==> src/rtl/ov7670_frame_capture.sv <==
// OV7670 RGB565 capture: pairs sensor bytes into pixels and writes them into the frame buffer.
// Discards the first SKIP_FRAMES frames after reset and reports per-frame completeness.
//
// state  | meaning
// SYNC   | after reset, waiting for the first vsync rising edge
// VBLANK | vertical blanking, waiting for vsync to fall
// SKIP   | settling frame after reset, bytes ignored
// ACTIVE | frame being captured into the buffer
module ov7670_frame_capture #(
    parameter int H_PIXELS    = 320,
    parameter int V_LINES     = 240,
    parameter int ADDR_W      = 17,
    parameter int SKIP_FRAMES = 2
) (
    input  logic              clk,
    input  logic              reset,
    input  logic              cam_vsync,
    input  logic              cam_href,
    input  logic [7:0]        cam_data,
    output logic              wr_en,
    output logic [ADDR_W-1:0] wr_addr,
    output logic [15:0]       wr_data,
    output logic              frame_done,
    output logic              frame_ok,
    output logic              capturing
);

    localparam int TOTAL  = H_PIXELS * V_LINES;
    localparam int X_W    = ($clog2(H_PIXELS + 1) > 9) ? $clog2(H_PIXELS + 1) : 9;
    localparam int Y_W    = ($clog2(V_LINES + 1) > 8) ? $clog2(V_LINES + 1) : 8;
    localparam int SKIP_W = (SKIP_FRAMES > 0) ? $clog2(SKIP_FRAMES + 1) : 1;

    localparam logic [X_W-1:0]    X_LIMIT   = X_W'(H_PIXELS);
    localparam logic [Y_W-1:0]    Y_LIMIT   = Y_W'(V_LINES);
    localparam logic [Y_W-1:0]    Y_LAST    = Y_W'(V_LINES - 1);
    localparam logic [ADDR_W-1:0] LINE_STEP = ADDR_W'(H_PIXELS);
    localparam logic [ADDR_W-1:0] PIX_TOTAL = ADDR_W'(TOTAL);
    localparam logic [ADDR_W-1:0] PIX_MAX   = '1;
    localparam logic [SKIP_W-1:0] SKIP_INIT = SKIP_W'(SKIP_FRAMES);

    typedef enum logic [1:0] {SYNC, VBLANK, SKIP, ACTIVE} state_t;

    state_t            state;
    logic              vsync_d;
    logic              href_d;
    logic [SKIP_W-1:0] skip_cnt;
    logic [X_W-1:0]    x;
    logic [Y_W-1:0]    y;
    logic              phase;
    logic [7:0]        byte0;
    logic [ADDR_W-1:0] pix_cnt;
    logic [ADDR_W-1:0] line_base;

    logic vsync_rise;
    logic vsync_fall;
    logic href_fall;

    assign vsync_rise = cam_vsync & ~vsync_d;
    assign vsync_fall = ~cam_vsync & vsync_d;
    assign href_fall  = ~cam_href & href_d;

    always_ff @(posedge clk or posedge reset) begin
        if (reset) begin
            state      <= SYNC;
            vsync_d    <= 1'b0;
            href_d     <= 1'b0;
            skip_cnt   <= SKIP_INIT;
            x          <= '0;
            y          <= '0;
            phase      <= 1'b0;
            byte0      <= '0;
            pix_cnt    <= '0;
            line_base  <= '0;
            wr_en      <= 1'b0;
            wr_addr    <= '0;
            wr_data    <= '0;
            frame_done <= 1'b0;
            frame_ok   <= 1'b0;
            capturing  <= 1'b0;
        end else begin
            vsync_d    <= cam_vsync;
            href_d     <= cam_href;
            wr_en      <= 1'b0;
            frame_done <= 1'b0;
            frame_ok   <= 1'b0;

            case (state)
                SYNC: begin
                    if (vsync_rise) state <= VBLANK;
                end
                VBLANK: begin
                    if (vsync_fall) begin
                        if (skip_cnt != '0) begin
                            skip_cnt <= skip_cnt - 1'b1;
                            state    <= SKIP;
                        end else begin
                            state     <= ACTIVE;
                            capturing <= 1'b1;
                            x         <= '0;
                            y         <= '0;
                            phase     <= 1'b0;
                            pix_cnt   <= '0;
                            line_base <= '0;
                        end
                    end
                end
                SKIP: begin
                    if (vsync_rise) state <= VBLANK;
                end
                ACTIVE: begin
                    // Frame end wins over any byte sampled in the same cycle.
                    if (vsync_rise) begin
                        state      <= VBLANK;
                        capturing  <= 1'b0;
                        frame_done <= 1'b1;
                        frame_ok   <= (pix_cnt == PIX_TOTAL);
                    end else if (cam_href) begin
                        if (!phase) begin
                            byte0 <= cam_data;
                            phase <= 1'b1;
                        end else begin
                            phase <= 1'b0;
                            if (x < X_LIMIT && y < Y_LIMIT) begin
                                wr_en   <= 1'b1;
                                wr_addr <= line_base + ADDR_W'(x);
                                wr_data <= {byte0, cam_data};
                                x       <= x + 1'b1;
                                if (pix_cnt != PIX_MAX) pix_cnt <= pix_cnt + 1'b1;
                            end
                        end
                    end else if (href_fall) begin
                        // Line base only advances while another buffer line exists.
                        if (x != '0) begin
                            if (y < Y_LIMIT) y <= y + 1'b1;
                            if (y < Y_LAST) line_base <= line_base + LINE_STEP;
                        end
                        x     <= '0;
                        phase <= 1'b0;
                    end
                end
                default: state <= SYNC;
            endcase
        end
    end

endmodule

==> config.mk <==
export PLATFORM = ihp-sg13g2
export DESIGN_NAME = ov7670_frame_capture
export DESIGN_NICKNAME = d
export VERILOG_FILES = /design/src/rtl/ov7670_frame_capture.sv
export SDC_FILE = /design/constraint.sdc
export NUM_CORES = 1
export LEC_CHECK = 0
export ABC_CLOCK_PERIOD_IN_PS = 5960
export BUFFER_PORTS_ARGS = -buffer_cell sg13g2_buf_2
export CAP_MARGIN = 20
export CORE_UTILIZATION = 30
export DETAILED_ROUTE_END_ITERATION = 16
export GPL_ROUTABILITY_DRIVEN = 0
export PLACE_DENSITY = 0.52
export SYNTH_ARGS = -nofsm -noshare
export SYNTH_HDL_FRONTEND = slang
export SYNTH_SLANG_ARGS = --single-unit
==> constraint.sdc <==
create_clock -name clk -period 5.96 [get_ports clk]
set_clock_uncertainty 0.05 [all_clocks]
set_input_delay 1.192 -clock clk [delete_from_list [all_inputs] [get_ports clk]]
set_output_delay 1.192 -clock clk [all_outputs]
set_load 0.005 [all_outputs]
# [Word level (Yosys, flattened, before mapping)]
# Index checks and enable logic that the tools add are counted.
[totals] word_cells=125 ff_bits=103 out_inout_bits=37 in_bits=12
[op_classes] reduce_logical=16 n_mux=54 eq_ne=22 add_sub_neg=6 n_bitwise=8 magnitude_cmp=3
[op_table] cell="$mux W17" count=12
[op_table] cell="$pmux W17 S2" count=2
[op_table] cell="$mux W9" count=7
[op_table] cell="$mux W8" count=7
[op_table] cell="$ne A2 B2 Y1 const B" count=13
[op_table] cell="$reduce_and A8 Y1" count=3
[op_table] cell="$mux W1" count=19
[op_table] cell="$pmux W9 S2" count=1
[op_table] cell="$add A17 B1 Y17 const B" count=1
[op_table] cell="$add A17 B9 Y17" count=1
[op_table] cell="$add A17 B9 Y17 const B" count=1
[op_table] cell="$eq A17 B17 Y1 const B" count=1
[op_table] cell="$ne A17 B17 Y1 const B" count=1
[op_table] cell="$lt A8 B8 Y1 const B" count=2
[op_table] cell="$pmux W8 S2" count=1
[op_table] cell="$reduce_and A5 Y1" count=2
[op_table] cell="$add A9 B1 Y9 const B" count=1
[op_table] cell="$lt A9 B9 Y1 const B" count=1
[op_table] cell="$ne A3 B3 Y1 const B" count=3
[op_table] cell="$reduce_bool A9 Y1" count=1
[op_table] cell="$add A8 B1 Y8 const B" count=1
[op_table] cell="$reduce_and A4 Y1" count=2
[op_table] cell="$reduce_and A7 Y1" count=1
[op_table] cell="$not A1 Y1" count=5
[op_table] cell="14 further kinds" count=20

# [Logic depth before layout (Yosys ltp)]
# Gate-level depths: netlist of the first run.
[logic_depth] ltp_word=7 depth_mapped=10 depth_no_buf=6

# [Worst setup path before layout of the first run]
# Ideal clock, no wire load.
[synth_path] path_type="input-to-reg" from="input cam_vsync" to="register y[5]" required_ns=5.788 stages=9 setup_time_ns=0.122 path_buffers=4 t_arrival_ns=2.128 path_slack_ns=3.660 path_cell_list="nand2b_1 buf_2 a22oi_1 buf_2 or3_1 buf_2 buf_2 nor3_1 mux2_1"
[synth_via] elab_chain_len=4 elab_cells_between_ends=6 cone_classes="2 x eq/ne; 3 x bitwise; 1 x reduce/logical"
[synth_rtl] item="start, declared" line="17" rtl="input logic cam_vsync,"
[synth_rtl] item="$not A1 Y1" line="59" rtl="assign vsync_fall = ~cam_vsync & vsync_d;"
[synth_rtl] item="$and A1 B1 Y1" line="59"
[synth_rtl] item="$ne A2 B2 Y1 (no source line)"
[synth_rtl] item="$reduce_and A8 Y1 (no source line) (*)"
[synth_rtl] item="end signal, assigned" line="134" rtl="if (y < Y_LIMIT) y <= y + 1'b1;"
[synth_rtl] item="end, declared" line="48" rtl="logic [Y_W-1:0] y;"
# Mark *: on every way between the ends. The rest lies on a longest branch, timed or not.
# A chain may end at the register's enable or synchronous reset.

# [Worst setup path in the final report of the first run]
[layout_path] from="input cam_vsync" to="register wr_addr[12]"
[layout_via] elab_chain_len=3
[layout_rtl] item="$and A1 B1 Y1" line="58" rtl="assign vsync_rise = cam_vsync & ~vsync_d;"
[layout_rtl] item="$not A1 Y1 (no source line)"
[layout_rtl] item="$reduce_and A5 Y1 (no source line)"
[layout_rtl] item="end signal, assigned" line="125" rtl="wr_addr <= line_base + ADDR_W'(x);"
[layout_rtl] item="end, declared" line="21" rtl="output logic [ADDR_W-1:0] wr_addr,"
# Every way passes these cells.

==> results.txt, run 1 <==
syn_nets -> 539
die area -> 0.04415 mm^2
Skew-Pair Late Insertion Delay -> 0.30 ns
Max Root-Sink Buffers -> 2
slowest cell delay on critical path -> 0.21 ns
post-CTS setup buffers -> 0
Area Growth Syn to Fin -> 11.99%
initial antenna violation count -> 0
crit path DAT -> 2.61 ns
row count -> 45
top-area cell type share of the netlist area -> 0.5166
drt first pass iters -> 4
crit-path cells -> buf_2 -> nand2b_1 -> and2_1 -> nand2_1 -> buf_1 -> buf_1 -> buf_1 -> buf_1 -> o21ai_1
Worst Hold Class -> reg -> reg
Synth area leaders -> dfrbpq_1 52%, mux2_1 8.9%, o21ai_1 4.5%
setup TNS -> 0 ns
Crit Path Max Fanout -> 8
Port Buffer Count -> 48
synth warn -> 1
Vias/cell -> 6.548
worst vdd ir -> 4255 uV
f_max -> 402.1 MHz
clk slew on worst S/H paths -> 0.03 ns
Fin Hold WS -> 0.2358 ns
CP max-delay cell -> buf_1
final number of setup-violating endpoints -> 0
Initial Utilization -> 0.3095
Worst setup startpoint -> cam_vsync
cell mode on critical path -> buf_1
cell count after synthesis -> 527
MaxCap Viol Count -> 0
TritonCTS clock tree -> done
Post-synth top cells -> 97 x dfrbpq_1, 46 x o21ai_1, 45 x mux2_1
Root Driver -> buf_8
CTS sink count -> 97
number of cells after detailed placement -> 567
Primary FF master, synth -> dfrbpq_1
# fillers -> 1914
post-route setup slack -> 3.473 ns
ratio of final minimum period to clock period -> 0.4172
critical path's top delay family -> buffers and inverters
ratio of cells with drive above 1 in the final layout -> 0.1185
Hold Fails Final Rpt -> 0
largest area contributor in the netlist -> dfrbpq_1
relative slew slack -> 0.8143
# resized after CTS -> 0
CORE AREA -> 0.02972 mm^2
DR iter-0 viols -> 212
Post-Route WL -> 16160 um
WS Path Type -> in -> reg
Finished Layout Cells -> 599
Synth Cell Area -> 0.009199 mm^2
status -> finished with violations
final net count -> 598
post-route cell area -> 0.01030 mm^2
Avg Synthesized Cell Area -> 17.46 um^2
post-route ant nets -> 0
routed length per placed instance -> 26.98 um
die width -> 210.1 um
CP bufs+invs -> 5
# IOs -> 49
Placed Area -> 0.009471 mm^2
largest net degree at the start of global routing -> 17
Tap Count -> 0
failing checks -> max-fanout violations
power per cell area -> 225.4 mW/mm^2
Setup crit start kind -> primary input
Seq/Total Area, Yosys -> 0.5166
top-count cell post-synth -> dfrbpq_1
vias in the first global route -> 4179
Overflow after GRT -> 0
Final min period -> 2.487 ns
HPWL Detailed -> 12260 um
Distinct cells, synth -> 34
Worst EP required -> 6.08 ns
routed via count -> 3922
Slew Viols, Final -> 0
die span in y -> 210.1 um
Total GRT Usage -> 0.05119
Worst Hold Launch -> wr_addr[2]
Residual DRC -> 0
first-pass GRT wire length -> 26680 um
Post-Place Setup Slack -> 3.125 ns
flops & latches, synth -> 97
Worst-Margin Slew -> 0.4655 ns
max-fanout violation count -> 1
Reg-to-Reg Start -> y[6]
RSZ-0062 raised after global routing -> false
total CTS buffers -> 17
Crit. End Element -> register
# H-tree levels -> 4
Post-CTS Hold Buffers -> 0
ANT cells -> 0
LEAKAGE -> 1265 nW
cells by family after synthesis:
logic type | Yosys count | synth area share
AO/OA/AOI/OAI | 82 | 0.08714
multiplexers | 45 | 0.08876
buffers and inverters | 72 | 0.06391
flip-flops | 97 | 0.5166
AND/OR/NAND/NOR | 218 | 0.2231
XOR/XNOR | 13 | 0.02051
cell usage in the layout, fill, tap and decap left out:
| cell | Yosys | final |
|---|---|---|
| a21o_1 | 8 | 8 |
| a21oi_1 | 16 | 16 |
| a221oi_1 | 2 | 2 |
| a22oi_1 | 10 | 10 |
| and2_1 | 14 | 14 |
| and3_1 | 4 | 4 |
| and3_2 | 1 | 1 |
| and4_1 | 7 | 7 |
| and4_2 | 1 | 1 |
| buf_1 | 23 | 41 |
| buf_16 | 1 | 16 |
| buf_2 | 21 | 48 |
| buf_8 | 0 | 1 |
| dfrbpq_1 | 97 | 97 |
| inv_1 | 22 | 37 |
| inv_2 | 1 | 1 |
| mux2_1 | 45 | 45 |
| nand2_1 | 39 | 39 |
| nand2_2 | 1 | 1 |
| nand2b_1 | 10 | 10 |
| nand3_1 | 22 | 22 |
| nand3b_1 | 3 | 3 |
| nand4_1 | 18 | 18 |
| nor2_1 | 29 | 29 |
| nor2b_1 | 16 | 16 |
| nor3_1 | 20 | 20 |
| nor3_2 | 2 | 2 |
| nor4_1 | 17 | 17 |
| o21ai_1 | 46 | 46 |
| or2_1 | 5 | 5 |
| or3_1 | 3 | 3 |
| or4_1 | 6 | 6 |
| xnor2_1 | 11 | 11 |
| xor2_1 | 2 | 2 |
registers in the layout, summed over array words and instances, names as in the netlist, 2 cells and up:
name	count
byte0	8
line_base	11
pix_cnt	17
skip_cnt	2
state	2
wr_addr	17
wr_data	16
x	9
y	8
power by group:
part           internal [mW]  total [mW]  switching, mW
Combinational          0.206       0.453          0.247
Sequential              1.16        1.26          0.101
Clock                  0.409       0.612          0.202
Total                   1.77        2.32          0.550
final timing paths:
check,slack [ns],endpoint,cells past startpoint
max in group asynchronous,3.70,y[0],6
worst max register to register,4.09,wr_addr[12],8
min in group asynchronous,1.15,wr_data[12],2
worst min-delay path,0.24,wr_addr[2],2
worst min register to register,0.24,wr_addr[2],2
worst max-delay path,3.47,wr_addr[12],9
final cells by class:
type / instances / area (um^2) / area share
flip-flops and latches: 97 / 4752 / 0.4613
repair buffers: 89 / 733.0 / 0.07115
inverters: 23 / 127.0 / 0.01233
clock buffers: 17 / 749.3 / 0.07274
multi-input cells: 358 / 3859 / 0.3746
clock inverters: 15 / 81.65 / 0.007925
stage by stage:
| step | utilization | total power [mW] |
|---|---|---|
| CTS | 0.3466 | 2.343 |
| global route | 0.3466 | 2.443 |
| finish | 0.3466 | 2.322 |
| detailed placement | 0.3187 | 1.725 |
| global placement | 0.3187 | 1.713 |
| floorplan | - | 1.566 |
worst reg2reg max path: stages (launching register included):
cell,delay [ns]
dfrbpq_1,0.21
nand4_1,0.29
and4_1,0.21
nand2_1,0.15
buf_1,0.19
buf_1,0.21
buf_1,0.19
buf_1,0.17
o21ai_1,0.09
per-layer routing:
layer	global-route usage	routed length (um)
Metal5	0	0
Metal4	0.0004001	248
Metal3	0.08533	7781
Metal2	0.1229	8133
Power figures use the tool's default switching activity.
==> run 2: changes to the inputs <==
--- a/config.mk
+++ b/config.mk
@@ -5,13 +5,14 @@
 export SDC_FILE = /design/constraint.sdc
 export NUM_CORES = 1
 export LEC_CHECK = 0
-export ABC_CLOCK_PERIOD_IN_PS = 5960
+export ABC_AREA = 1
+export ABC_CLOCK_PERIOD_IN_PS = 2100
 export BUFFER_PORTS_ARGS = -buffer_cell sg13g2_buf_2
 export CAP_MARGIN = 20
 export CORE_UTILIZATION = 30
 export DETAILED_ROUTE_END_ITERATION = 16
 export GPL_ROUTABILITY_DRIVEN = 0
-export PLACE_DENSITY = 0.52
+export PLACE_DENSITY = 0.55
 export SYNTH_ARGS = -nofsm -noshare
 export SYNTH_HDL_FRONTEND = slang
 export SYNTH_SLANG_ARGS = --single-unit
==> constraint.sdc (replaced) <==
create_clock -name clk -period 2.1 [get_ports clk]
set_clock_uncertainty 0.05 [all_clocks]
set_input_delay 0.42 -clock clk [delete_from_list [all_inputs] [get_ports clk]]
set_output_delay 0.42 -clock clk [all_outputs]
set_load 0.005 [all_outputs]
==> run 2 against run 1 <==
- the run still ends with max-fanout violations unresolved
- clock power grew to 2.8 times the previous value
- synthesized cell count up 2.1%
- synthesized area fell by 8.0%
- via count is 6.1% lower
- sequential power rose to 2.6 times the previous value
- total power rose to 2.5 times the previous value
- die area decreased by 6.7%
- largest power group unchanged
- routed wire length is 11% lower
- highest routed layer is now Metal5
- flip-flop and latch count unchanged
==> results.txt, run 2 <==
setup TNS -> 0 ns
die span in y -> 202.9 um
Worst EP required -> 2.23 ns
routed length per placed instance -> 21.98 um
Post-Place Setup Slack -> 0.08073 ns
HPWL Detailed -> 11110 um
initial antenna violation count -> 0
Fin Hold WS -> 0.1729 ns
Seq/Total Area, Yosys -> 0.5618
total CTS buffers -> 17
WS Path Type -> reg -> reg
post-route setup slack -> 0.2391 ns
top-count cell post-synth -> dfrbpq_1
Final min period -> 1.861 ns
DR iter-0 viols -> 107
Tap Count -> 0
Final Util -> 0.3571
Initial Utilization -> 0.3036
post-route ant nets -> 0
Area Growth Syn to Fin -> 17.63%
syn_nets -> 550
Finished Layout Cells -> 653
Synth Cell Area -> 0.008459 mm^2
Residual DRC -> 0
cell count after synthesis -> 538
Primary FF master, synth -> dfrbpq_1
Crit. End Element -> register
Placed Area -> 0.009119 mm^2
Hold Path Sink -> vsync_d
status -> finished with violations
Power Total -> 5.846 mW
largest area contributor in the netlist -> dfrbpq_1
power per cell area -> 587.5 mW/mm^2
Avg Synthesized Cell Area -> 15.72 um^2
Slew Viols, Final -> 0
Distinct cells, synth -> 28
Worst-Margin Slew -> 0.2732 ns
commonest non-fill, non-tap cell in the layout -> dfrbpq_1
# IOs -> 49
post-CTS setup buffers -> 0
LEAKAGE -> 1165 nW
number of cells after detailed placement -> 621
die width -> 202.9 um
commonest cells after routing, fill and taps aside -> 97 x dfrbpq_1, 92 x inv_1, 73 x nor2_1, 66 x nand2_1, 53 x buf_2
routed via count -> 3683
ANT cells -> 0
critical path's top delay family -> simple AND/OR/NAND/NOR gates
Post-synth top cells -> 97 x dfrbpq_1, 78 x inv_1, 73 x nor2_1
ratio of cells with drive above 1 in the final layout -> 0.1547
max-fanout violation count -> 1
final net count -> 652
Worst Hold Launch -> cam_vsync
Skew-Pair Late Insertion Delay -> 0.30 ns
first-pass GRT wire length -> 23740 um
CTS sink count -> 97
Reg-to-Reg End -> pix_cnt[13]
vias in the first global route -> 3914
flops & latches, synth -> 97
Vias/cell -> 5.640
drt first pass iters -> 5
MaxCap Viol Count -> 0
CORE AREA -> 0.02786 mm^2
Post-CTS Hold Buffers -> 0
clk slew on worst S/H paths -> 0.03 ns
Hold Fails Final Rpt -> 0
synth warn -> 1
f_max -> 537.4 MHz
final number of setup-violating endpoints -> 0
Worst Hold Class -> in -> reg
die area -> 0.04117 mm^2
Post-Route WL -> 14350 um
failing checks -> max-fanout violations
Crit Path Max Fanout -> 6
Total GRT Usage -> 0.04912
biggest regs -> pix_cnt (17), wr_addr (17), wr_data (16)
relative slew slack -> 0.8910
Overflow after GRT -> 0
CP max-delay cell -> dfrbpq_1
CP bufs+invs -> 1
largest net degree at the start of global routing -> 17
WP depth -> 13
ratio of final minimum period to clock period -> 0.8861
Max Root-Sink Buffers -> 2
Port Buffer Count -> 48
post-route cell area -> 0.009950 mm^2
Root Driver -> buf_8
row count -> 44
# H-tree levels -> 4
Synth area leaders -> dfrbpq_1 56%, nor2_1 6.3%, nand2_1 5.7%
RSZ-0062 raised after global routing -> false
TritonCTS clock tree -> done
Hold Path Depth -> 1
crit-path cells -> nand2_2 -> nor3_2 -> nand4_1 -> nor3_2 -> nand4_1 -> nor3_2 -> nand3_1 -> nand2_1 -> nand2_2 -> nand2_2 -> buf_2 -> nand2_1 -> nand2_1
# resized after CTS -> 0
Setup crit start kind -> register
top-area cell type share of the netlist area -> 0.5618
Reg-to-Reg Start -> pix_cnt[0]
worst vdd ir -> 5737 uV
crit path DAT -> 1.99 ns
Worst R2R Path Depth -> 13
R2R Setup Slk -> 0.24 ns
slowest cell delay on critical path -> 0.22 ns
==> run 2: per-layer routing <==
| metal | GRT usage | wire length, um | vias to the layer above |
|---|---|---|---|
| Metal1 | - | - | 2039 |
| Metal2 | 0.1191 | 7429 | 1614 |
| Metal3 | 0.08133 | 6782 | 28 |
| Metal4 | 0 | 139 | 2 |
| Metal5 | 0 | 1 | - |
==> run 2: how the worst max path moves through the flow <==
stage | start | to
CTS | pix_cnt[0] | pix_cnt[13]
global placement | cam_vsync | line_base[8]
global route | pix_cnt[0] | pix_cnt[13]
detailed placement | cam_vsync | line_base[8]
floorplan | cam_vsync | wr_data[10]
finish | pix_cnt[0] | pix_cnt[13]
==> run 2: layout make-up <==
type | instances | area (um^2)
clock buffers | 17 | 749.3
clock inverters | 15 | 81.65
fillers | 1810 | 17910
inverters | 81 | 448.2
multi-input cells | 344 | 3088
flip-flops and latches | 97 | 4752
repair buffers | 99 | 831.0
==> run 2: cell families after synthesis <==
kind of cell / Yosys count / synth area share
mux: 9 / 0.01931
xor+xnor: 5 / 0.008580
compound gates: 80 / 0.08708
buf+inv: 97 / 0.07314
simple gates: 250 / 0.2501
flops: 97 / 0.5618
==> run 2: where the power goes <==
| part | switching [mW] | internal, mW |
|---|---|---|
| registers | 0.173 | 3.11 |
| logic | 0.448 | 0.379 |
| clock network | 0.569 | 1.16 |
==> run 3: changes to the inputs <==
--- a/config.mk
+++ b/config.mk
@@ -9,10 +9,10 @@
 export ABC_CLOCK_PERIOD_IN_PS = 2100
 export BUFFER_PORTS_ARGS = -buffer_cell sg13g2_buf_2
 export CAP_MARGIN = 20
-export CORE_UTILIZATION = 30
+export CORE_UTILIZATION = 40
 export DETAILED_ROUTE_END_ITERATION = 16
 export GPL_ROUTABILITY_DRIVEN = 0
-export PLACE_DENSITY = 0.55
+export PLACE_DENSITY = 0.67
 export SYNTH_ARGS = -nofsm -noshare
 export SYNTH_HDL_FRONTEND = slang
 export SYNTH_SLANG_ARGS = --single-unit
==> run 3 against run 2 <==
- the flow still finishes with violations (max-fanout violations)
- utilization grew 12 points
- first-iteration DRC count grew 34%
- routed wire length shrank 3.7%
- sequential share of layout area shrank 0.21 points
- non-clock buffer count grew 4
- flip-flop and latch count is the same
- via count grew 2.1%
- global-route usage grew 1.0 points
- maximum frequency shrank 0.61%
- combinational power grew 0.5%
- critical endpoint is now pix_cnt[15]
- largest cell class unchanged
==> results.txt, run 3 (synthesis results as in run 2) <==
commonest non-fill, non-tap cell in the layout -> dfrbpq_1
Residual DRC -> 0
LEAKAGE -> 729.1 nW
Setup crit start kind -> register
post-route ant nets -> 0
routed via count -> 3762
CTS sink count -> 97
die span in y -> 180.4 um
Final Util -> 0.4800
Crit. End Element -> register
setup TNS -> 0 ns
DR iter-0 viols -> 143
MaxCap Viol Count -> 0
Overflow after GRT -> 0
Placed Area -> 0.009117 mm^2
final number of setup-violating endpoints -> 0
total CTS buffers -> 17
Reg-to-Reg End -> pix_cnt[15]
failing checks -> max-fanout violations
largest net degree at the start of global routing -> 17
ratio of cells with drive above 1 in the final layout -> 0.1537
Final min period -> 1.872 ns
Flop pwr share -> 0.562
max-fanout violation count -> 1
WL Metal3 -> 6200 um
HPWL Detailed -> 10540 um
Area Growth Syn to Fin -> 18.15%
commonest cells after routing, fill and taps aside -> 97 x dfrbpq_1, 92 x inv_1, 73 x nor2_1, 66 x nand2_1, 52 x buf_2
crit path DAT -> 2.00 ns
Root Driver -> buf_8
ANT cells -> 0
Port Buffer Count -> 48
area occupied by multi-input gates -> 0.003088 mm^2
TritonCTS clock tree -> done
Total GRT Usage -> 0.05911
number of cells after detailed placement -> 619
worst vdd ir -> 8021 uV
row count -> 38
Post-Route WL -> 13820 um
Worst Hold Launch -> cam_href
highest routed layer -> Metal4
RSZ-0062 raised after global routing -> false
drt first pass iters -> 5
Post-CTS Hold Buffers -> 0
post-route cell area -> 0.009994 mm^2
Switching Power -> 1.193 mW
die area -> 0.03255 mm^2
biggest regs -> pix_cnt (17), wr_addr (17), wr_data (16)
R2R Setup Slk -> 0.23 ns
WL Metal4 -> 285 um
Slew Viols, Final -> 0
f_max -> 534.1 MHz
Initial Utilization -> 0.4062
Hold Fails Final Rpt -> 0
Worst-Margin Slew -> 0.2747 ns
power per cell area -> 585.8 mW/mm^2
Max Root-Sink Buffers -> 2
Comb pwr share -> 0.142
# H-tree levels -> 4
initial antenna violation count -> 0
first-pass GRT wire length -> 23050 um
WS Path Type -> reg -> reg
Metal2 Wirelength -> 7337 um
CORE AREA -> 0.02082 mm^2
final net count -> 656
vias in the first global route -> 3824
Clk pwr share -> 0.296
Finished Layout Cells -> 657
routed length per placed instance -> 21.04 um
Worst Hold Class -> in -> reg
ratio of final minimum period to clock period -> 0.8915
# fillers -> 1225
# IOs -> 49
clk slew on worst S/H paths -> 0.03 ns
Hold Path Sink -> href_d
Worst R2R Path Depth -> 13
relative slew slack -> 0.8904
Hold Path Depth -> 1
Vias/cell -> 5.726
Skew-Pair Late Insertion Delay -> 0.30 ns
Worst EP required -> 2.23 ns
Pint -> 4.661 mW
Tap Count -> 0
die width -> 180.4 um
switching part of the total -> 0.2037
Crit Path Max Fanout -> 7
Reg-to-Reg Start -> pix_cnt[0]
register area -> 0.004752 mm^2
status -> finished with violations
run 3: cell count changes in the layout (fill, tap and decap cells not counted):
cell / previous run / this run
buf_2: 53 / 52
buf_1: 45 / 49
buf_8: 2 / 3
run 3: layout make-up:
class	instances	share of cell area
flip-flops and latches	97	0.4755
clock inverters	15	0.008170
repair buffers	103	0.08751
multi-input cells	344	0.3090
inverters	81	0.04484
clock buffers	17	0.07498
run 3: routing by layer:
metal / vias up / global-route usage
Metal1: 2056 / -
Metal2: 1653 / 0.1464
Metal3: 53 / 0.09523
Metal4: 0 / 0.0005488
Metal5: - / 0
run 3: how the worst max path moves through the flow:
stage | slack, ns | endpoint | cells past startpoint | start
floorplan | 0.26 | wr_data[10] | 13 | cam_vsync
global placement | 0.15 | wr_data[8] | 14 | cam_vsync
detailed placement | 0.13 | wr_data[9] | 14 | cam_vsync
CTS | 0.20 | pix_cnt[12] | 13 | pix_cnt[0]
global route | 0.009 | pix_cnt[10] | 13 | pix_cnt[0]
finish | 0.23 | pix_cnt[15] | 13 | pix_cnt[0]
run 3: power groups by stage:
stage | logic [mW] | registers, mW | clock network, mW
2_1_floorplan | 0.484 | 3.28 | 0
3_3_place_gp | 0.812 | 3.31 | 0
3_5_place_dp | 0.831 | 3.32 | 0
4_1_cts | 0.839 | 3.30 | 1.77
5_1_grt | 0.940 | 3.33 | 1.84
6_report | 0.831 | 3.29 | 1.73
run 3: metrics by stage:
step / total power [mW] / hold slack (ns) / setup slack (ns)
6_report: 5.854 / 0.1715 / 0.2278
5_1_grt: 6.113 / 0.1368 / 0.009491
4_1_cts: 5.908 / 0.1625 / 0.1979
3_5_place_dp: 4.148 / 0.2262 / 0.1345
3_3_place_gp: 4.121 / 0.2211 / 0.1480
2_1_floorplan: 3.760 / 0.2118 / 0.2627
run 3: critical path, stage by stage, from the launching register on:
cell	delay, ns
dfrbpq_1	0.22
nand2_2	0.09
nor3_2	0.11
nand4_1	0.20
nor3_2	0.16
nand4_1	0.21
nor3_2	0.11
nand3_1	0.12
nand2_1	0.06
nand2_2	0.11
nand2_2	0.12
buf_1	0.11
nand2_1	0.05
nand2_1	0.04
run 3: what timing repair did:
| item | 4_1_cts | 5_1_grt |
|---|---|---|
| setup endpoints to repair | 0 | 10 |
| setup buffers | 0 | 6 |
| endpoints found under the hold margin | 0 | 0 |
| resized for setup | 0 | 1 |
